Note: the PDK is modified. The flow below ran on ASAP7 with modified .lib files, in which the cells' delays, pin capacitances and power were randomly rescaled. The results are therefore not those of the original ASAP7. The other PDK files (.lef, .gds, wire RC) are unchanged.

==> config.mk <==
export PLATFORM = asap7
export DESIGN_NAME = p2tdm_flat
export DESIGN_NICKNAME = d
export VERILOG_FILES = /design/src/rtl/tdm_pkg.sv /design/src/rtl/p2tdm_if.sv /design/src/rtl/tdm_frame_shifter.sv /design/src/rtl/p2tdm.sv /design/src/flat_wrapper.sv
export SDC_FILE = /design/constraint.sdc
export NUM_CORES = 1
export LEC_CHECK = 0
export ABC_AREA = 0
export BUFFER_PORTS_ARGS = -buffer_cell BUFx2_ASAP7_75t_R
export CAP_MARGIN = 5
export CORE_MARGIN = 1.5
export CORE_UTILIZATION = 50
export CORNER = TC
export DETAILED_ROUTE_END_ITERATION = 7
export PLACE_DENSITY = 0.74
export SETUP_SLACK_MARGIN = 20.0
export SYNTH_ARGS = -nofsm -noshare
export SYNTH_HDL_FRONTEND = slang
export SYNTH_SLANG_ARGS = --single-unit
export TC_NLDM_LIB_FILES = /design/modified/asap7sc7p5t_AO_RVT_TT_nldm_211120.lib /design/modified/asap7sc7p5t_INVBUF_RVT_TT_nldm_220122.lib /design/modified/asap7sc7p5t_OA_RVT_TT_nldm_211120.lib /design/modified/asap7sc7p5t_SIMPLE_RVT_TT_nldm_211120.lib /design/modified/asap7sc7p5t_SEQ_RVT_TT_nldm_220123.lib
==> constraint.sdc <==
# times in ps, capacitances in fF
create_clock -name clk -period 491 [get_ports clk]
set_input_delay 49.1 -clock clk [delete_from_list [all_inputs] [get_ports clk]]
set_output_delay 49.1 -clock clk [all_outputs]
set_load 0.5 [all_outputs]
==> src/rtl/tdm_pkg.sv <==
// tdm_pkg: shared TDM frame geometry, FSM state type and slot helper
package tdm_pkg;
  localparam int SLOTS = 8;
  localparam int SLOT_BITS = 32;
  localparam int FRAME_BITS = 256;
  localparam int CNT_W = $clog2(FRAME_BITS);
  typedef enum logic {IDLE, RUN} state_e;
  function automatic int slot_msb(input int slot);
    return FRAME_BITS - 1 - slot * SLOT_BITS;
  endfunction
endpackage

==> src/rtl/p2tdm_if.sv <==
// p2tdm_if: parallel frame input, bit strobe and serial/status outputs of p2tdm
interface p2tdm_if;
  import tdm_pkg::*;
  logic bitEn;
  logic tdmPdataValid;
  logic [FRAME_BITS-1:0] tdmPdata;
  logic tdmSdata;
  logic tdmFsync;
  logic frameStart;
  logic underrun;
  logic overflow;
  modport master(output bitEn, tdmPdataValid, tdmPdata,
                 input tdmSdata, tdmFsync, frameStart, underrun, overflow);
  modport slave(input bitEn, tdmPdataValid, tdmPdata,
                output tdmSdata, tdmFsync, frameStart, underrun, overflow);
endinterface

==> src/rtl/tdm_frame_shifter.sv <==
// tdm_frame_shifter: frame shift register, bit counter and registered serial bit
module tdm_frame_shifter import tdm_pkg::*; #(
  parameter int W = FRAME_BITS
) (
  input  logic                 clk,
  input  logic                 rst,
  input  logic                 load_i,
  input  logic                 adv_i,
  input  logic [W-1:0]         src_i,
  output logic                 sdata_o,
  output logic [$clog2(W)-1:0] cnt_o
);
  localparam int CW = $clog2(W);
  logic [W-1:0] shift_q, shift_d;
  logic [CW-1:0] cnt_q, cnt_d;
  logic sdata_q;
  always_comb begin
    shift_d = load_i ? src_i : adv_i ? shift_q << 1 : shift_q;
    cnt_d = load_i ? '0 : adv_i ? cnt_q + CW'(1) : cnt_q;
  end
  // serial bit is the MSB of the next shifter value, so bit 0 appears on the load edge
  always_ff @(posedge clk) begin
    if (rst) begin
      shift_q <= '0;
      cnt_q <= '0;
      sdata_q <= 1'b0;
    end else begin
      shift_q <= shift_d;
      cnt_q <= cnt_d;
      if (load_i || adv_i) sdata_q <= shift_d[W-1];
    end
  end
  assign sdata_o = sdata_q;
  assign cnt_o = cnt_q;
endmodule

==> src/rtl/p2tdm.sv <==
// p2tdm: parallel-to-TDM serializer with one-frame holding buffer and frame sync
module p2tdm import tdm_pkg::*; #(
  parameter int SLOTS = tdm_pkg::SLOTS,
  parameter int SLOT_BITS = tdm_pkg::SLOT_BITS,
  parameter bit FS_EARLY = 1'b0
) (
  input logic     clk,
  input logic     rst,
  p2tdm_if.slave  bus
);
  state_e state_q, state_d;
  logic [FRAME_BITS-1:0] hold_q, src;
  logic [CNT_W-1:0] cnt;
  logic pending_q, pending_d, load, adv, none, fsync_d;
  logic fsync_q, fs_q, ur_q, ov_q;
  // a write on the boundary bitEn bypasses the holding buffer and wins over it
  always_comb begin
    load = bus.bitEn && (state_q == RUN ? &cnt : (pending_q || bus.tdmPdataValid));
    adv = bus.bitEn && state_q == RUN && !load;
    none = !bus.tdmPdataValid && !pending_q;
    src = bus.tdmPdataValid ? bus.tdmPdata : pending_q ? hold_q : '0;
    pending_d = load ? 1'b0 : bus.tdmPdataValid || pending_q;
    state_d = load ? RUN : state_q;
    fsync_d = FS_EARLY ? adv && cnt == CNT_W'(FRAME_BITS - 2) : load;
  end
  always_ff @(posedge clk) begin
    if (rst) begin
      state_q <= IDLE;
      hold_q <= '0;
      pending_q <= 1'b0;
      fsync_q <= 1'b0;
      fs_q <= 1'b0;
      ur_q <= 1'b0;
      ov_q <= 1'b0;
    end else begin
      state_q <= state_d;
      pending_q <= pending_d;
      if (bus.tdmPdataValid) hold_q <= bus.tdmPdata;
      if (load || adv) fsync_q <= fsync_d;
      fs_q <= load;
      ur_q <= load && none;
      ov_q <= bus.tdmPdataValid && pending_q && !load;
    end
  end
  tdm_frame_shifter #(.W(SLOTS * SLOT_BITS)) u_shifter (
    .clk(clk),
    .rst(rst),
    .load_i(load),
    .adv_i(adv),
    .src_i(src),
    .sdata_o(bus.tdmSdata),
    .cnt_o(cnt)
  );
  assign bus.tdmFsync = fsync_q;
  assign bus.frameStart = fs_q;
  assign bus.underrun = ur_q;
  assign bus.overflow = ov_q;
endmodule

==> src/flat_wrapper.sv <==
// flat-port wrapper written by rule: the top's interface ports become plain ports
module p2tdm_flat import tdm_pkg::*;
#(
  parameter int SLOTS = tdm_pkg::SLOTS,
  parameter int SLOT_BITS = tdm_pkg::SLOT_BITS,
  parameter bit FS_EARLY = 1'b0
)
  (clk, rst, bus_bitEn, bus_tdmPdataValid, bus_tdmPdata, bus_tdmSdata, bus_tdmFsync, bus_frameStart, bus_underrun, bus_overflow);
  p2tdm_if bus_i ();
  input logic clk;
  input logic rst;
  input wire logic [$bits(bus_i.bitEn)-1:0] bus_bitEn;
  input wire logic [$bits(bus_i.tdmPdataValid)-1:0] bus_tdmPdataValid;
  input wire logic [$bits(bus_i.tdmPdata)-1:0] bus_tdmPdata;
  output wire logic [$bits(bus_i.tdmSdata)-1:0] bus_tdmSdata;
  output wire logic [$bits(bus_i.tdmFsync)-1:0] bus_tdmFsync;
  output wire logic [$bits(bus_i.frameStart)-1:0] bus_frameStart;
  output wire logic [$bits(bus_i.underrun)-1:0] bus_underrun;
  output wire logic [$bits(bus_i.overflow)-1:0] bus_overflow;
  assign bus_i.bitEn = bus_bitEn;
  assign bus_i.tdmPdataValid = bus_tdmPdataValid;
  assign bus_i.tdmPdata = bus_tdmPdata;
  assign bus_tdmSdata = bus_i.tdmSdata;
  assign bus_tdmFsync = bus_i.tdmFsync;
  assign bus_frameStart = bus_i.frameStart;
  assign bus_underrun = bus_i.underrun;
  assign bus_overflow = bus_i.overflow;
  p2tdm #(.SLOTS(SLOTS), .SLOT_BITS(SLOT_BITS), .FS_EARLY(FS_EARLY)) u_core (.clk(clk), .rst(rst), .bus(bus_i));
endmodule
==> asap7_excerpts/config.mk <==
# Some lines of asap7/config.mk
# The design's config.mk overrides what is set with ?=.
export DONT_USE_CELLS          = *x1p*_ASAP7* *xp*_ASAP7*
export DONT_USE_CELLS          += SDF* ICG*
export IO_PLACER_H             ?= M4
export IO_PLACER_V             ?= M5
export MIN_ROUTING_LAYER       ?= M2
export MIN_CLK_ROUTING_LAYER   ?= M4
export MAX_ROUTING_LAYER       ?= M7
==> asap7_excerpts/tech.lef <==
# Some lines of asap7/lef/asap7_tech_1x_201209.lef
LAYER M1
  TYPE ROUTING ;
  DIRECTION VERTICAL ;
  PITCH 0.036 ;
  WIDTH 0.018 ;
END M1
LAYER M2
  TYPE ROUTING ;
  DIRECTION HORIZONTAL ;
  WIDTH 0.018 ;
  PITCH 0.045 0.036 ;
END M2
LAYER M3
  TYPE ROUTING ;
  DIRECTION VERTICAL ;
  PITCH 0.036 ;
  WIDTH 0.018 ;
END M3
LAYER M4
  TYPE ROUTING ;
  DIRECTION HORIZONTAL ;
  PITCH 0.048 ;
  WIDTH 0.024 ;
END M4
LAYER M5
  TYPE ROUTING ;
  DIRECTION VERTICAL ;
  PITCH 0.048 ;
  WIDTH 0.024 ;
END M5
LAYER M6
  TYPE ROUTING ;
  DIRECTION HORIZONTAL ;
  PITCH 0.064 ;
  WIDTH 0.032 ;
END M6
LAYER M7
  TYPE ROUTING ;
  DIRECTION VERTICAL ;
  PITCH 0.064 ;
  WIDTH 0.032 ;
  TYPE ROUTING ;
  DIRECTION VERTICAL ;
END M7
# Some lines of asap7/lef/asap7sc7p5t_28_R_1x_220121a.lef
SITE asap7sc7p5t
  CLASS CORE ;
  SIZE 0.054 BY 0.270 ;
END asap7sc7p5t
==> asap7_excerpts/setRC.tcl <==
# Some lines of asap7/setRC.tcl
# kohm/um and fF/um, for estimates until the routed wires are extracted.
set_layer_rc -layer M2 -resistance 4.62311E-02 -capacitance 1.84542E-01
set_layer_rc -layer M3 -resistance 3.63251E-02 -capacitance 1.53955E-01
set_layer_rc -layer M4 -resistance 2.03083E-02 -capacitance 1.89434E-01
set_layer_rc -layer M5 -resistance 1.93005E-02 -capacitance 1.71593E-01
set_layer_rc -layer M6 -resistance 1.18619E-02 -capacitance 1.76146E-01
set_layer_rc -layer M7 -resistance 1.25311E-02 -capacitance 1.47030E-01
set_wire_rc -signal -resistance 3.23151E-02 -capacitance 1.73323E-01
set_wire_rc -clock -resistance 5.13971E-02 -capacitance 1.44549E-01
==> asap7_excerpts/modified/cells.lib <==
/* modified .lib: these are not the original PDK's values */
/* An excerpt, not the whole library; the values are the modified ones that the flow read. Cells:
   for some kinds of gate, the type with the most instances after synthesis of run 1. Some cells of
   the worst setup path after synthesis of run 1 are included. Some of that path's arcs have their
   delay table, with only the index points near the path's slews and loads. Of an arc's conditions,
   only those that set its delay on the path are kept. Further tables are examples, with their first
   few index points only. Units and nominal conditions, the same in each file, are given once.
   Everything else is left out. */
/* /design/modified/asap7sc7p5t_AO_RVT_TT_nldm_211120.lib (modified) */
library (asap7sc7p5t_AO_RVT_TT_nldm_211120) {
  delay_model : table_lookup;
  capacitive_load_unit (1,ff);
  leakage_power_unit : "1pW";
  time_unit : "1ps";
  voltage_unit : "1V";
  nom_voltage : 0.7;
  lu_table_template (delay_template_7x7_x1) {
    variable_1 : input_net_transition;
    variable_2 : total_output_net_capacitance;
  }
  power_lut_template (power_template_7x7_x1) {
    variable_1 : input_transition_time;
    variable_2 : total_output_net_capacitance;
  }
  cell (AO222x2_ASAP7_75t_R) {
    area : 0.17496;
    leakage_power () {
      value : 194.844;
    }
    pin (Y) {
      direction : output;
      function : "(A1 * A2) + (B1 * B2) + (C1 * C2)";
      timing () {
        related_pin : "B2";
        timing_sense : positive_unate;
        timing_type : combinational;
        when : "(A1 * !A2 * B1 * !C1 * !C2)";
        cell_rise (delay_template_7x7_x1) {
          index_1 ("10, 20, 40");
          index_2 ("1.44, 2.88");
          values ( \
            "26.1712, 30.1175", \
            "28.4383, 32.3678", \
            "32.867, 36.8045" \
          );
        }
      }
      internal_power () {
        related_pin : "C2";
        when : "(!A1 * !A2 * !B1 * !B2 * C1)";
        rise_power (power_template_7x7_x1) {
          index_1 ("5, 10, 20");
          index_2 ("1.44, 2.88");
          values ( \
            "0.148238, 0.15465", \
            "0.146395, 0.15251", \
            "0.139039, 0.143448" \
          );
        }
      }
    }
    pin (A1) {
      direction : input;
      capacitance : 0.504122;
    }
    pin (A2) {
      direction : input;
      capacitance : 0.473493;
    }
    pin (B1) {
      direction : input;
      capacitance : 0.500846;
    }
    pin (B2) {
      direction : input;
      capacitance : 0.459122;
    }
    pin (C1) {
      direction : input;
      capacitance : 0.542012;
    }
    pin (C2) {
      direction : input;
      capacitance : 0.502124;
    }
  }
}
/* /design/modified/asap7sc7p5t_INVBUF_RVT_TT_nldm_220122.lib (modified) */
library (asap7sc7p5t_INVBUF_RVT_TT_nldm_211120) {
  lu_table_template (delay_template_7x7_x1) {
    variable_1 : input_net_transition;
    variable_2 : total_output_net_capacitance;
  }
  cell (BUFx2_ASAP7_75t_R) {
    area : 0.0729;
    leakage_power () {
      value : 122.783;
    }
    pin (Y) {
      direction : output;
      function : "A";
    }
    pin (A) {
      direction : input;
      capacitance : 0.705248;
    }
  }
  cell (BUFx6f_ASAP7_75t_R) {
    area : 0.1458;
    pin (Y) {
      direction : output;
      function : "A";
      timing () {
        related_pin : "A";
        timing_sense : positive_unate;
        timing_type : combinational;
        cell_rise (delay_template_7x7_x1) {
          index_1 ("40, 80, 160");
          index_2 ("2.88, 5.76, 11.52");
          values ( \
            "33.1118, 36.4355, 42.1808", \
            "42.2198, 45.6995, 51.5447", \
            "54.17, 58.0244, 64.1672" \
          );
        }
      }
    }
    pin (A) {
      direction : input;
      capacitance : 1.58779;
    }
  }
  cell (INVx1_ASAP7_75t_R) {
    area : 0.04374;
    leakage_power () {
      value : 29.1605;
    }
    pin (Y) {
      direction : output;
      function : "!A";
      timing () {
        related_pin : "A";
        timing_sense : negative_unate;
        timing_type : combinational;
        cell_rise (delay_template_7x7_x1) {
          index_1 ("5, 10, 20");
          index_2 ("0.72, 1.44, 2.88");
          values ( \
            "10.2226, 14.5651, 23.0517", \
            "12.8751, 17.1915, 25.6231", \
            "17.1579, 22.5975, 31.3236" \
          );
        }
      }
    }
    pin (A) {
      direction : input;
      capacitance : 0.756312;
    }
  }
}
/* /design/modified/asap7sc7p5t_OA_RVT_TT_nldm_211120.lib (modified) */
library (asap7sc7p5t_OA_RVT_TT_nldm_211120) {
  lu_table_template (delay_template_7x7_x1) {
    variable_1 : input_net_transition;
    variable_2 : total_output_net_capacitance;
  }
  cell (OA211x2_ASAP7_75t_R) {
    area : 0.11664;
    leakage_power () {
      value : 83.9764;
    }
    pin (Y) {
      direction : output;
      function : "(A1 * B * C) + (A2 * B * C)";
      timing () {
        related_pin : "A2";
        timing_sense : positive_unate;
        timing_type : combinational;
        cell_rise (delay_template_7x7_x1) {
          index_1 ("40, 80");
          index_2 ("2.88, 5.76");
          values ( \
            "45.2822, 53.1565", \
            "54.2891, 62.2857" \
          );
        }
      }
    }
    pin (A1) {
      direction : input;
      capacitance : 0.522258;
    }
    pin (A2) {
      direction : input;
      capacitance : 0.553092;
    }
    pin (B) {
      direction : input;
      capacitance : 0.421379;
    }
    pin (C) {
      direction : input;
      capacitance : 0.432766;
    }
  }
}
/* /design/modified/asap7sc7p5t_SIMPLE_RVT_TT_nldm_211120.lib (modified) */
library (asap7sc7p5t_SIMPLE_RVT_TT_nldm_211120) {
  lu_table_template (delay_template_7x7_x1) {
    variable_1 : input_net_transition;
    variable_2 : total_output_net_capacitance;
  }
  power_lut_template (power_template_7x7_x1) {
    variable_1 : input_transition_time;
    variable_2 : total_output_net_capacitance;
  }
  cell (AND2x2_ASAP7_75t_R) {
    area : 0.08748;
    leakage_power () {
      value : 142.297;
    }
    pin (Y) {
      direction : output;
      function : "(A * B)";
      timing () {
        related_pin : "A";
        timing_sense : positive_unate;
        timing_type : combinational;
        cell_rise (delay_template_7x7_x1) {
          index_1 ("5, 10, 20");
          index_2 ("1.44, 2.88");
          values ( \
            "26.6854, 31.6061", \
            "28.3488, 33.2547", \
            "31.5191, 36.4166" \
          );
        }
      }
    }
    pin (A) {
      direction : input;
      capacitance : 0.594491;
    }
    pin (B) {
      direction : input;
      capacitance : 0.647376;
    }
  }
  cell (NAND2x1_ASAP7_75t_R) {
    area : 0.08748;
    leakage_power () {
      value : 49.2672;
    }
    pin (Y) {
      direction : output;
      function : "(!A) + (!B)";
      timing () {
        related_pin : "A";
        timing_sense : negative_unate;
        timing_type : combinational;
        cell_rise (delay_template_7x7_x1) {
          index_1 ("5, 10, 20");
          index_2 ("0.72, 1.44, 2.88");
          values ( \
            "16.7071, 21.4795, 30.7877", \
            "19.4689, 24.3979, 33.6751", \
            "25.3586, 30.1947, 39.5868" \
          );
        }
      }
    }
    pin (A) {
      direction : input;
      capacitance : 0.950576;
    }
    pin (B) {
      direction : input;
      capacitance : 0.950718;
    }
  }
  cell (NOR2x1_ASAP7_75t_R) {
    area : 0.08748;
    leakage_power () {
      value : 73.8565;
    }
    pin (Y) {
      direction : output;
      function : "(!A * !B)";
      internal_power () {
        related_pin : "B";
        rise_power (power_template_7x7_x1) {
          index_1 ("5, 10, 20");
          index_2 ("0.72, 1.44, 2.88");
          values ( \
            "0.150533, 0.153484, 0.155604", \
            "0.145761, 0.1503, 0.15156", \
            "0.142484, 0.144903, 0.147591" \
          );
        }
      }
    }
    pin (A) {
      direction : input;
      capacitance : 0.961306;
    }
    pin (B) {
      direction : input;
      capacitance : 0.976493;
    }
  }
  cell (NOR3x1_ASAP7_75t_R) {
    area : 0.16038;
    pin (Y) {
      direction : output;
      function : "(!A * !B * !C)";
      timing () {
        related_pin : "B";
        timing_sense : negative_unate;
        timing_type : combinational;
        cell_rise (delay_template_7x7_x1) {
          index_1 ("20, 40, 80");
          index_2 ("5.76, 11.52");
          values ( \
            "30.9062, 50.6297", \
            "35.3204, 55.1314", \
            "43.1111, 64.1549" \
          );
        }
      }
    }
    pin (A) {
      direction : input;
      capacitance : 1.26321;
    }
    pin (B) {
      direction : input;
      capacitance : 1.22708;
    }
    pin (C) {
      direction : input;
      capacitance : 1.18579;
    }
  }
  cell (OR4x1_ASAP7_75t_R) {
    area : 0.10206;
    leakage_power () {
      value : 63.9554;
    }
    pin (Y) {
      direction : output;
      function : "(A) + (B) + (C) + (D)";
    }
    pin (A) {
      direction : input;
      capacitance : 0.685601;
    }
    pin (B) {
      direction : input;
      capacitance : 0.634633;
    }
    pin (C) {
      direction : input;
      capacitance : 0.629944;
    }
    pin (D) {
      direction : input;
      capacitance : 0.652317;
    }
  }
  cell (OR4x2_ASAP7_75t_R) {
    area : 0.11664;
    pin (Y) {
      direction : output;
      function : "(A) + (B) + (C) + (D)";
      timing () {
        related_pin : "A";
        timing_sense : positive_unate;
        timing_type : combinational;
        cell_fall (delay_template_7x7_x1) {
          index_1 ("40, 80, 160");
          index_2 ("2.88, 5.76");
          values ( \
            "48.016, 54.5836", \
            "57.6305, 64.2123", \
            "71.6411, 78.3967" \
          );
        }
      }
    }
    pin (A) {
      direction : input;
      capacitance : 0.68339;
    }
    pin (B) {
      direction : input;
      capacitance : 0.634314;
    }
    pin (C) {
      direction : input;
      capacitance : 0.630573;
    }
    pin (D) {
      direction : input;
      capacitance : 0.650599;
    }
  }
  cell (XNOR2x2_ASAP7_75t_R) {
    area : 0.16038;
    leakage_power () {
      value : 151.384;
    }
    pin (Y) {
      direction : output;
      function : "(A * B) + (!A * !B)";
      timing () {
        related_pin : "A";
        timing_sense : positive_unate;
        timing_type : combinational;
        when : "B";
        cell_rise (delay_template_7x7_x1) {
          index_1 ("5, 10, 20");
          index_2 ("1.44, 2.88, 5.76");
          values ( \
            "31.2817, 36.561, 45.6271", \
            "32.9311, 38.2096, 47.2776", \
            "36.1425, 41.4036, 50.4378" \
          );
        }
      }
    }
    pin (A) {
      direction : input;
      capacitance : 0.962928;
    }
    pin (B) {
      direction : input;
      capacitance : 0.930945;
    }
  }
}
/* /design/modified/asap7sc7p5t_SEQ_RVT_TT_nldm_220123.lib (modified) */
library (asap7sc7p5t_SEQ_RVT_TT_nldm_220123) {
  lu_table_template (delay_template_7x7) {
    variable_1 : input_net_transition;
    variable_2 : total_output_net_capacitance;
  }
  power_lut_template (passive_power_template_7x1) {
    variable_1 : input_transition_time;
  }
  cell (DFFHQNx1_ASAP7_75t_R) {
    area : 0.2916;
    leakage_power () {
      value : 234.332;
    }
    pin (QN) {
      direction : output;
      function : "IQN";
      timing () {
        related_pin : "CLK";
        timing_sense : non_unate;
        timing_type : rising_edge;
        cell_fall (delay_template_7x7) {
          index_1 ("5, 10, 20");
          index_2 ("2.88, 5.76");
          values ( \
            "73.0917, 88.5003", \
            "75.247, 90.6562", \
            "79.3033, 94.7163" \
          );
        }
      }
    }
    pin (CLK) {
      direction : input;
      capacitance : 0.465241;
      internal_power () {
        when : "(!D * !QN)";
        fall_power (passive_power_template_7x1) {
          index_1 ("5, 10");
          values ( \
            "0.332825, 0.330835" \
          );
        }
      }
    }
    pin (D) {
      direction : input;
      capacitance : 0.547646;
    }
    ff (IQN,IQNN) {
      clocked_on : "CLK";
      next_state : "!D";
    }
  }
}
# results with the modified .lib
Word level (Yosys, flattened, before mapping)
Cells that the tools add are included.

cells by class
  add/subtract/negate cells = 1
  multipliers = 0
  divide/modulo/power cells = 0
  order comparisons = 0
  eq/ne operators = 0
  shift-type cells = 0
  muxes and demuxes = 5
  bitwise operators = 0
  reduce and logical (&&, ||, !) cells = 15

operators with widths
  cell                                                            count
  256-bit two-way mux                                             4
  8-bit by 1-bit adder with 8-bit output (second input constant)  1
  8-bit AND reduction                                             1
  1-bit logical AND                                               7
  1-bit logical NOT                                               3
  1-bit logical OR                                                2
  2-bit nonzero test                                              1
  2-bit OR reduction                                              1
  1-bit two-way mux                                               1

word-level totals
  register bits after elaboration = 527
  latch bits = 0
  bits in writable memories = 0
  bits in read-only memories = 0
  input port bits = 260
  output and inout bits = 5
  memories = 0

Longest topological paths before layout
Gate-level depths: netlist of run 1.

  word-level depth = 7
  mapped depth = 8

By module
Synthesis of run 1 repeated with hierarchy kept, for this count alone.

unflattened totals
  cells, all modules = 3,150
  area, all modules = 400.148 um2

by module, submodules not included
  module             instances  cells each  area an instance (um2)  seq. area each (um2)
  tdm_frame_shifter  1          1,719       207.400                 76.982
  p2tdm              1          1,431       192.748                 76.399

Least setup slack after synthesis of run 1
OpenSTA, ideal clock, no wires.

  path type = register to register
  from = register u_core.u_shifter.cnt_q[0] (netlist: u_core.u_shifter.cnt_o[0])
  to = register u_core.u_shifter.shift_q[105]
  library setup time = 24.9 ps
  data arrival time = 333.9 ps
  path slack = 132.2 ps
  stages on the path, launching flop included = 7
  buffers on the path = 2
  period minus slack after synthesis = 358.8 ps
  path through = DFFHQNx1 > OR4x2 > NOR3x1 > OA211x2 > BUFx3 > BUFx6f > AO222x2

on the way
  longest elaborated chain between the ends = 6

ends and longest elaborated chain
  what                          line                     source
  start: declaration            tdm_frame_shifter.sv:15  logic [CW-1:0] cnt_q, cnt_d;
  start signal: assignment      tdm_frame_shifter.sv:29  cnt_q <= cnt_d;
  8-bit AND reduction *         p2tdm.sv:18              load = bus.bitEn && (state_q == RUN ? &cnt : (pending_q || bus.tdmPdataValid));
  1-bit two-way mux *           p2tdm.sv:18
  1-bit logical AND *           p2tdm.sv:18
  1-bit logical NOT             p2tdm.sv:19              adv = bus.bitEn && state_q == RUN && !load;
  1-bit logical AND             p2tdm.sv:19
  2-bit nonzero test (no line)  n/a
  end signal: assignment        tdm_frame_shifter.sv:28  shift_q <= shift_d;
  end: declaration              tdm_frame_shifter.sv:14  logic [W-1:0] shift_q, shift_d;

Every way passes the cells marked *; elsewhere a longest branch is shown, timed or not.
A chain may end at the register's enable or synchronous reset.

Final worst setup path of run 1
  from = input bus_tdmPdataValid
  to = register u_core.u_shifter.shift_q[238]

on the way
  longest elaborated chain between the ends = 6

ends and longest elaborated chain
  what                          line                source
  start: declaration            flat_wrapper.sv:13  input wire logic [$bits(bus_i.tdmPdataValid)-1:0] bus_tdmPdataValid;
  1-bit logical OR              p2tdm.sv:18
  1-bit two-way mux             p2tdm.sv:18
  1-bit logical AND             p2tdm.sv:18
  1-bit logical NOT             p2tdm.sv:19
  1-bit logical AND             p2tdm.sv:19
  2-bit nonzero test (no line)  n/a

Parallel ways exist; a longest one is shown, timed or not.

Cells and area after synthesis of run 1, for the excerpt's cell types
instances and area
  cell type         count  area (um2)
  DFFHQNx1          526    153.382
  NOR2x1            265    23.182
  NAND2x1           261    22.832
  BUFx2             227    16.548
  INVx1             156    6.823
  AO222x2           136    23.795
  OA211x2           116    13.530
  AND2x2            47     4.112
  BUFx6f            13     1.895
  OR4x1             4      0.408
  NOR3x1            1      0.160
  XNOR2x2           1      0.160
  OR4x2             1      0.117
  other types (23)  395    50.009
  total             2,149  316.955

Worst setup path after synthesis of run 1, arc by arc
OpenSTA, ideal clock, no wires.

launch
  path type = register to register
  launch clock arrival = 0.0 ps

arcs
  cell type  arc        edges         input transition (ps)  load capacitance (fF)  arc delay (ps)
  DFFHQNx1   CLK -> QN  rise -> fall  0.0                    4.09                   77.4
  OR4x2      A -> Y     fall -> fall  52.9                   3.97                   53.6
  NOR3x1     B -> Y     fall -> rise  23.8                   6.82                   35.4
  OA211x2    A2 -> Y    rise -> rise  57.8                   3.65                   51.4
  BUFx3      A -> Y     rise -> rise  28.0                   12.92                  52.0
  BUFx6f     A -> Y     rise -> rise  56.0                   4.59                   38.8
  AO222x2    B2 -> Y    rise -> rise  17.0                   0.55                   25.3

end of the path
  data arrival time = 333.9 ps
  required time = 466.1 ps
  path slack = 132.2 ps

# results with the modified .lib
==> results of run 1 <==
## what timing repair did
action,CTS,global route
endpoints found under the hold margin,519,267
hold buffers,488,377
gates resized for setup,0,0
setup endpoints to repair,0,0
setup buffers,0,0
## kinds of logic (layout without fill, tap and decap cells)
logic type	after synthesis	in the layout	synth area share (%)
XOR/XNOR	2	2	0.101
AND/OR/NAND/NOR	598	598	16.6
AO/OA/AOI/OAI	561	561	24.7
flip-flops	526	526	48.4
buffers and inverters	462	1376	10.2
## report_power, final
group,internal (mW),switching [mW]
registers,0.793,0.0428
logic,0.250,0.253
clock network,0.298,0.436
## registers in the layout, summed over array words and instances (netlist names)
register and flops:
u_core.pending_q 1, u_core.state_q 1, u_core.bus.overflow 1, u_core.u_shifter.cnt_o 8, u_core.bus.tdmFsync 1, u_core.bus.frameStart 1, u_core.u_shifter.sdata_o 1, u_core.hold_q 256
u_core.bus.underrun 1, u_core.u_shifter.shift_q 255
## cell usage after synthesis, types with 17 or more instances
master,n
OA222x2,79
NAND2x1,261
OA211x2,116
AO222x2,136
DFFHQNx1,526
AO21x1,17
AO32x1,18
OAI21x1,104
OA22x2,19
NOR2x1,265
BUFx2,227
AND2x2,47
BUFx3,54
INVx1,156
OAI22x1,21
OA21x2,45
## worst max path at each step
stage | start | to | cells past startpoint
2_1_floorplan | u_core.u_shifter.cnt_o[0] | u_core.u_shifter.shift_q[105] | 6
3_3_place_gp | bus_tdmPdataValid | u_core.u_shifter.shift_q[188] | 7
3_5_place_dp | bus_tdmPdataValid | u_core.u_shifter.shift_q[243] | 7
4_1_cts | u_core.state_q | u_core.u_shifter.shift_q[238] | 7
5_1_grt | u_core.state_q | u_core.u_shifter.shift_q[200] | 6
6_report | bus_tdmPdataValid | u_core.u_shifter.shift_q[238] | 10
## routing by layer
metal / vias to the layer above / share of wire [%] / routed length [um]
M2: 13100 / 37 / 2830
M6: 0 / 0 / 0
M7: - / 0 / 0
M5: 0 / 3.3 / 251
M4: 199 / 10 / 770
M3: 1570 / 49 / 3770
M1: 9232 / - / -
## worst register-to-register path, stage delays in order, from the launching register on
cell	delay [ps]
DFFHQNx1	88
INVx1	48
NAND2x2	60
OR2x2	81
BUFx6f	69
OA22x2	41
OAI22x1	14
BUFx2	38
## final cells by class
class	instances	area, um^2
clock inverters	10	0.919
inverters	157	7.09
clock buffers	28	7.48
multi-input cells	1161	131
well taps	231	6.74
flip-flops and latches	526	153
fillers	2648	228
repair buffers	1181	90.1
## through the flow
step	setup slack, ps	total power [mW]	std cells
after floorplan	132	1.17	2149
after global placement	5.57	1.22	2389
after detailed placement	-1.87	1.23	2389
after CTS	55.5	2.01	2915
after global routing	36.2	2.13	3294
final	-39.2	2.07	3294
==> impl_metrics.tcl, run 1 <==
set metrics [dict create \
    vias 24100 \
    ant_nets 0 \
    die_h_um 28.2 \
    fin_util_pct 63.5 \
    m2_usage_pct 25.3 \
    grt_max_degree 173 \
    cts_buffers 23 \
    synthArstFlopShare_pct 0 \
    failed_checks "negative setup slack" \
    rrSetupSlack_ps 54 \
    use_m3_pct 21.5 \
    wl_per_cell_um 2.31 \
    cts_tree "built" \
    holdWs_ps 1.33 \
    synth_warnings 1 \
    crit_chain "BUFx2 -> BUFx2 -> INVx13 -> BUFx24 -> BUFx24 -> NAND2x1 -> OAI21x1 -> BUFx2 -> OAI22x1 -> BUFx2" \
    reg2reg_depth 7 \
    grt_use_total_pct 10.5 \
    critPathTopFamily "buffers and inverters" \
    startpoint_type "input port" \
    insertion_delay_ps 149 \
    hold_end "u_core.u_shifter.shift_q[211]" \
    outcome "finished with violations" \
    worstPathArrival_ps 654 \
    drv_cap 0 \
    whs_path_depth 6 \
    maxSlewHeadroom_pct 23.9 \
    wirelength_mm 7.62 \
    core_region_area_um2 625 \
    final_cell_mix "1131 x BUFx2, 526 x DFFHQNx1, 265 x NOR2x1, 261 x NAND2x1, 155 x INVx1" \
    reg2reg_to "u_core.u_shifter.shift_q[238]" \
    viasPerCell 7.33 \
    grtUsagem4_pct 1.99 \
    grt_pass1_wl_mm 11.0 \
    gp_congestion 0.553 \
    power_density_mw_per_mm2 5220 \
    cp_max_fo 96 \
    final_nets 3310 \
    worstMarginPinSlew_ps 244 \
    syn-cell-area_um2 317 \
    drv_slew 0 \
    worst-endpoint-required_ps 615 \
    cp_num_buf_inv 7 \
    antenna_cells 0 \
    hp-start "bus_tdmPdata[211]" \
    stdcell_area_um2 397 \
    ys_top_cells_by_area "DFFHQNx1 48%, AO222x2 7.5%, NOR2x1 7.3%" \
    synth_top_area_cell "DFFHQNx1" \
    rsz0062_at_grt "false" \
    yosysSeqAreaShare_pct 48.4 \
    leakage_nw 294 \
    syn-num-nets 2409 \
    setup_viol 12 \
    critical_path.endpoint_type "register" \
    placementRows 92 \
    fmax_mhz 1890 \
    cp_slowest_cell "BUFx24" \
    io-pin-count 265 \
    synth_ff_type "DFFHQNx1" \
    die_x_um 28.2 \
    layout.cells.most_common "BUFx2" \
    synth_top_area_share_pct 48.4 \
    die-area_um2 794 \
    grt_overflow 0 \
    drtIter0Drc 632 \
    cts_max_path_buffers 3 \
    ys_ff_latch 526 \
    start_util_pct 50.7 \
    skew_ps 19.4 \
    drc_errors 0 \
    drive_gt1_share_pct 54.7 \
    busiest_layer "M2" \
    place_area_um2 325 \
    first_pass_iters 4 \
    numPortBuffers 264 \
    setup_tns_ps -213 \
    hold_viol_final 0 \
    syn-mean-instance-area_um2 0.147 \
    htreeDepth 1 \
    peakVddDrop_mv 2.85 \
    crit_top_cell "BUFx2" \
    setup_slack_ps -39.2 \
    ys_types 36 \
    grt_pass1_vias 21100 \
    clk_pin_slew_ps 32 \
    hold_path_class "input port to register" \
    dp_hpwl_mm 4.37 \
    finalCriticalPeriod_ps 530 \
    crit_type "input port to register" \
    slowest_delay_ps 100 \
    ctsRootBufferMaster "BUFx8" \
    cts.sink_count 526 \
    period_share_pct 108 \
    r2r_start "u_core.state_q" \
    syn_inst 2149 \
    area_growth_pct 25.3 \
]
No activity file was read; power rests on OpenSTA's default activity.
==> run 2: changes to the inputs <==
--- a/config.mk
+++ b/config.mk
@@ -8,11 +8,11 @@
 export ABC_AREA = 0
 export BUFFER_PORTS_ARGS = -buffer_cell BUFx2_ASAP7_75t_R
 export CAP_MARGIN = 5
-export CORE_MARGIN = 1.5
-export CORE_UTILIZATION = 50
+export CORE_MARGIN = 1.2
+export CORE_UTILIZATION = 45
 export CORNER = TC
 export DETAILED_ROUTE_END_ITERATION = 7
-export PLACE_DENSITY = 0.74
+export PLACE_DENSITY = 0.69
 export SETUP_SLACK_MARGIN = 20.0
 export SYNTH_ARGS = -nofsm -noshare
 export SYNTH_HDL_FRONTEND = slang
# results with the modified .lib
==> impl_metrics.tcl, run 2 (synthesized netlist as in run 1, its figures left out) <==
set metrics [dict create \
    grt_pass1_wl_mm 10.8 \
    drv_cap 0 \
    area_growth_pct 24.7 \
    grt_pass1_vias 20600 \
    cp_slowest_cell "DFFHQNx1" \
    slowest_delay_ps 88 \
    grt_max_degree 99 \
    dr_wl_m4_um 728 \
    hp-start "bus_tdmPdata[219]" \
    placementRows 97 \
    insertion_delay_ps 150 \
    rsz0062_at_grt "false" \
    clk_pin_slew_ps 37 \
    drv_slew 0 \
    rrSetupSlack_ps 54 \
    cts_max_path_buffers 3 \
    power_density_mw_per_mm2 5250 \
    die_h_um 28.9 \
    hold_end "u_core.u_shifter.shift_q[219]" \
    worst-endpoint-required_ps 610 \
    pwr-share-seq_pct 40.2 \
    power_frac_clock_pct 35.8 \
    leakage_nw 291 \
    cts_buffers 23 \
    crit_chain "INVx1 -> OA31x2 -> OR3x2 -> BUFx6f -> OA222x2 -> NOR2x1" \
    p_sw_uw 726 \
    cp_max_fo 27 \
    period_share_pct 89.0 \
    htreeDepth 1 \
    route.m3.wl_mm 3.71 \
    intPower_mw 1.35 \
    reg2reg_to "u_core.u_shifter.shift_q[3]" \
    setup_tns_ps 0 \
    pwr-share-comb_pct 23.9 \
    crit_type "register to register" \
    ctsRootBufferMaster "BUFx8" \
    drive_gt1_share_pct 54.5 \
    start_util_pct 45.7 \
    cts_tree "built" \
    setup_viol 0 \
    io-pin-count 265 \
    skew_ps 16.4 \
    outcome "completed" \
    dp_hpwl_mm 4.29 \
    place_area_um2 324 \
    whs_path_depth 6 \
    r2r_start "u_core.state_q" \
    wirelength_mm 7.48 \
    cts.sink_count 526 \
    critical_path.endpoint_type "register" \
    crit_path_start "u_core.state_q" \
    viasPerCell 7.24 \
    switching_share_pct 35.0 \
    vias 23900 \
    die-area_um2 837 \
    peakVddDrop_mv 3.92 \
    drtIter0Drc 600 \
    final_cell_mix "1131 x BUFx2, 526 x DFFHQNx1, 265 x NOR2x1, 261 x NAND2x1, 155 x INVx1" \
    fill_cells 3149 \
    worstPathArrival_ps 556 \
    startpoint_type "register" \
    die_x_um 28.9 \
    reg2reg_depth 6 \
    wl_m2_mm 2.82 \
    antenna_cells 0 \
    first_pass_iters 4 \
    fmax_mhz 2290 \
    largest_register "u_core.hold_q" \
    wl_per_cell_um 2.27 \
    stdcell_area_um2 395 \
    ant_nets 0 \
    hold_path_class "input port to register" \
    worstMarginPinSlew_ps 299 \
    gp_congestion 0.539 \
    finalCriticalPeriod_ps 437 \
    drc_errors 0 \
    core_region_area_um2 693 \
    layout.cells.most_common "BUFx2" \
    final_nets 3299 \
    largest_reg_flops 256 \
    hold_viol_final 0 \
    grt_use_total_pct 9.78 \
    maxSlewHeadroom_pct 6.54 \
    grt_overflow 0 \
    numPortBuffers 264 \
]
[run 2: changes by cell type in the layout (fill, tap and decap cells not counted), sizes merged]
cell  previous run  this run
BUF           1209      1201
INV            166       163
[run 2: area by class of cell]
class	count	area (um^2)	area share (%)
sequential	526	153	38.8
multi-input combinational	1161	131	33.2
timing repair buffer	1170	87.9	22.2
clock buffer	31	7.83	1.98
inverter	157	7.09	1.79
tap	243	7.09	1.79
clock inverter	7	0.744	0.188
[run 2: power groups by stage]
stage / sequential (mW) / clock (mW) / combinational (mW)
after floorplan: 0.860 / 0 / 0.315
after global placement: 0.864 / 0 / 0.354
after detailed placement: 0.865 / 0 / 0.358
after CTS: 0.835 / 0.745 / 0.436
after global routing: 0.839 / 0.779 / 0.520
final: 0.835 / 0.744 / 0.496
[run 2: worst max-delay path by stage]
stage                                         end  slack [ps]  cells after the start
floorplan           u_core.u_shifter.shift_q[105]         132                      6
finish                u_core.u_shifter.shift_q[3]          54                      6
global placement     u_core.u_shifter.shift_q[77]          55                      8
global route        u_core.u_shifter.shift_q[240]          39                      6
CTS                   u_core.u_shifter.shift_q[3]          54                      6
detailed placement   u_core.u_shifter.shift_q[78]          50                      8
[run 2: stage by stage]
| stage | std cells | hold slack, ps | setup WS (ps) | utilization [%] | total power [mW] |
|---|---|---|---|---|---|
| 2_1_floorplan | 2149 | 53.3 | 132 | - | 1.17 |
| 3_3_place_gp | 2392 | 69.0 | 55.0 | 46.7 | 1.22 |
| 3_5_place_dp | 2392 | 71.6 | 49.6 | 46.7 | 1.22 |
| 4_1_cts | 2917 | -66.4 | 53.8 | 53.1 | 2.02 |
| 5_1_grt | 3295 | -0.711 | 38.6 | 57.1 | 2.14 |
| 6_report | 3295 | 0.182 | 53.8 | 57.1 | 2.07 |
[run 2: per-layer routing]
metal | GRT usage, % | vias up | part of all wire [%]
M1 | - | 9210 | -
M4 | 1.71 | 195 | 9.7
M2 | 24.0 | 13100 | 38
M3 | 19.9 | 1406 | 50
M5 | 1.92 | 4 | 2.9
M6 | 0 | 0 | 0
M7 | 0 | - | 0
[run 2: what timing repair did]
action | 4_1_cts | 5_1_grt
hold buffers | 487 | 378
setup buffers | 0 | 0
resized for setup | 0 | 0
endpoints found under the hold margin | 518 | 264
[run 2: critical path: cells and delay by family (launching register included)]
| kind | cells | cell delay, ps |
|---|---|---|
| and+or+nand+nor | 2 | 81 |
| DFF | 1 | 88 |
| AOI/OAI and AO/OA | 2 | 111 |
| buffers and inverters | 2 | 115 |
==> run 3: changes to the inputs <==
--- a/config.mk
+++ b/config.mk
@@ -12,6 +12,7 @@
 export CORE_UTILIZATION = 45
 export CORNER = TC
 export DETAILED_ROUTE_END_ITERATION = 7
+export MAX_ROUTING_LAYER = M5
 export PLACE_DENSITY = 0.69
 export SETUP_SLACK_MARGIN = 20.0
 export SYNTH_ARGS = -nofsm -noshare
# results with the modified .lib
==> impl_metrics.tcl, run 3 (synthesized netlist as in run 1, its figures left out) <==
set metrics [dict create \
    htreeDepth 1 \
    intPower_mw 1.38 \
    maxSlewHeadroom_pct 20.2 \
    leakage_nw 290 \
    start_util_pct 45.7 \
    grt_overflow 0 \
    drive_gt1_share_pct 54.2 \
    drv_slew 0 \
    io-pin-count 265 \
    viasPerCell 7.19 \
    peakVddDrop_mv 3.93 \
    wl_m2_mm 2.88 \
    reg2reg_to "u_core.u_shifter.shift_q[249]" \
    drc_errors 0 \
    reg2reg_depth 6 \
    largest_register "u_core.hold_q" \
    grt_use_total_pct 12.7 \
    placementRows 97 \
    rrSetupSlack_ps 53 \
    switching_share_pct 34.6 \
    hp-start "bus_tdmPdata[186]" \
    rsz0062_at_grt "false" \
    seqCellArea_um2 153 \
    setup_tns_ps 0 \
    final_cell_mix "1107 x BUFx2, 526 x DFFHQNx1, 265 x NOR2x1, 261 x NAND2x1, 155 x INVx1" \
    postCtsSetupBuffers 0 \
    area_growth_pct 24.3 \
    fill_cells 3154 \
    skew_ps 16.1 \
    crit_type "register to register" \
    grt_max_degree 103 \
    dp_hpwl_mm 4.25 \
    power_frac_clock_pct 37.4 \
    cts_tree "built" \
    drv_cap 0 \
    fmax_mhz 2280 \
    outcome "completed" \
    ctsRootBufferMaster "BUFx8" \
    clk_pin_slew_ps 29 \
    multiInputGateArea_um2 131 \
    vias 23500 \
    whs_path_depth 6 \
    die_h_um 28.9 \
    cts_max_path_buffers 3 \
    startpoint_type "register" \
    cts-resized-gates 0 \
    die-area_um2 837 \
    finalCriticalPeriod_ps 438 \
    period_share_pct 89.3 \
    ctsHoldBuffers 487 \
    r2r_start "u_core.state_q" \
    final_nets 3272 \
    wl_per_cell_um 2.27 \
    power_density_mw_per_mm2 5370 \
    insertion_delay_ps 144 \
    pwr-share-comb_pct 23.1 \
    route.m3.wl_mm 3.67 \
    dr_wl_m4_um 675 \
    worstMarginPinSlew_ps 255 \
    largest_reg_flops 256 \
    die_x_um 28.9 \
    setup_viol 0 \
    grt_pass1_wl_mm 10.7 \
    antenna_cells 0 \
    pwr-share-seq_pct 39.5 \
    hold_path_class "input port to register" \
    first_pass_iters 4 \
    holdWs_ps 4.20 \
    cts.sink_count 526 \
    layout.cells.most_common "BUFx2" \
    core_region_area_um2 693 \
    wirelength_mm 7.44 \
    drtIter0Drc 591 \
    hold_end "u_core.u_shifter.shift_q[186]" \
    grt_pass1_vias 20300 \
    worstPathArrival_ps 561 \
    hold_viol_final 0 \
    gp_congestion 0.588 \
    ant_nets 0 \
    p_sw_uw 733 \
    critical_path.endpoint_type "register" \
    cp_max_fo 27 \
    worst-endpoint-required_ps 613 \
    cts_buffers 23 \
    numPortBuffers 264 \
]
-- run 3: cell types whose count changed in the layout (fill, tap and decap cells not counted) --
| cell | previous run | this run |
|---|---|---|
| CKINVDCx8 | 1 | 0 |
| BUFx6f | 21 | 20 |
| INVx3 | 1 | 2 |
| BUFx5 | 4 | 2 |
| BUFx24 | 2 | 3 |
| INVx6 | 1 | 0 |
| BUFx10 | 1 | 3 |
| INVx4 | 1 | 4 |
| BUFx2 | 1131 | 1107 |
| INVx2 | 4 | 5 |
| BUFx3 | 18 | 14 |
| CKINVDCx6p67 | 0 | 1 |
-- run 3: worst max path at each step --
stage,depth (start not counted),to,start,slack (ps)
finish,6,u_core.u_shifter.shift_q[249],u_core.state_q,53
global placement,7,u_core.u_shifter.shift_q[211],bus_tdmPdataValid,47
floorplan,6,u_core.u_shifter.shift_q[105],u_core.u_shifter.cnt_o[0],132
CTS,6,u_core.u_shifter.shift_q[3],u_core.state_q,58
detailed placement,7,u_core.u_shifter.shift_q[210],bus_tdmPdataValid,45
global route,6,u_core.u_shifter.shift_q[29],u_core.state_q,32
-- run 3: critical path, cell delays in order (launching register included) --
cell,delay (ps)
DFFHQNx1,88
INVx1,47
OA31x2,57
OR3x2,70
BUFx6f,69
OA222x2,51
NOR2x1,10
-- run 3: per-stage QoR --
| step | std cells | power (mW) | worst slack (ps) | instance area (um^2) | utilization (%) |
|---|---|---|---|---|---|
| floorplan | 2149 | 1.17 | 132 | 317 | - |
| detailed placement | 2386 | 1.22 | 44.6 | 323 | 46.6 |
| CTS | 2914 | 2.07 | 57.8 | 368 | 53.1 |
| finish | 3271 | 2.12 | 52.8 | 394 | 56.9 |
| global placement | 2386 | 1.22 | 46.5 | 323 | 46.6 |
| global route | 3271 | 2.18 | 32.2 | 394 | 56.9 |
-- run 3: layout make-up --
cell class | instances | share of cell area, %
clock buffers | 30 | 2.20
clock inverters | 11 | 0.266
inverters | 157 | 1.80
multi-input cells | 1161 | 33.3
flip-flops and latches | 526 | 38.9
well taps | 243 | 1.80
repair buffers | 1143 | 21.7
-- run 3: power groups by stage --
stage | clock network (mW) | logic, mW | registers, mW
6_report | 0.792 | 0.490 | 0.835
5_1_grt | 0.831 | 0.514 | 0.839
4_1_cts | 0.798 | 0.434 | 0.835
3_5_place_dp | 0 | 0.356 | 0.866
3_3_place_gp | 0 | 0.352 | 0.864
2_1_floorplan | 0 | 0.315 | 0.860
-- run 3: per-layer routing --
| layer | up-vias | GRT usage (%) | share of wire [%] |
|---|---|---|---|
| M7 | - | - | 0 |
| M6 | 0 | - | 0 |
| M5 | 0 | 1.80 | 2.9 |
| M4 | 169 | 2.01 | 9.1 |
| M3 | 1356 | 19.5 | 49 |
| M2 | 12800 | 24.2 | 39 |
| M1 | 9159 | - | - |
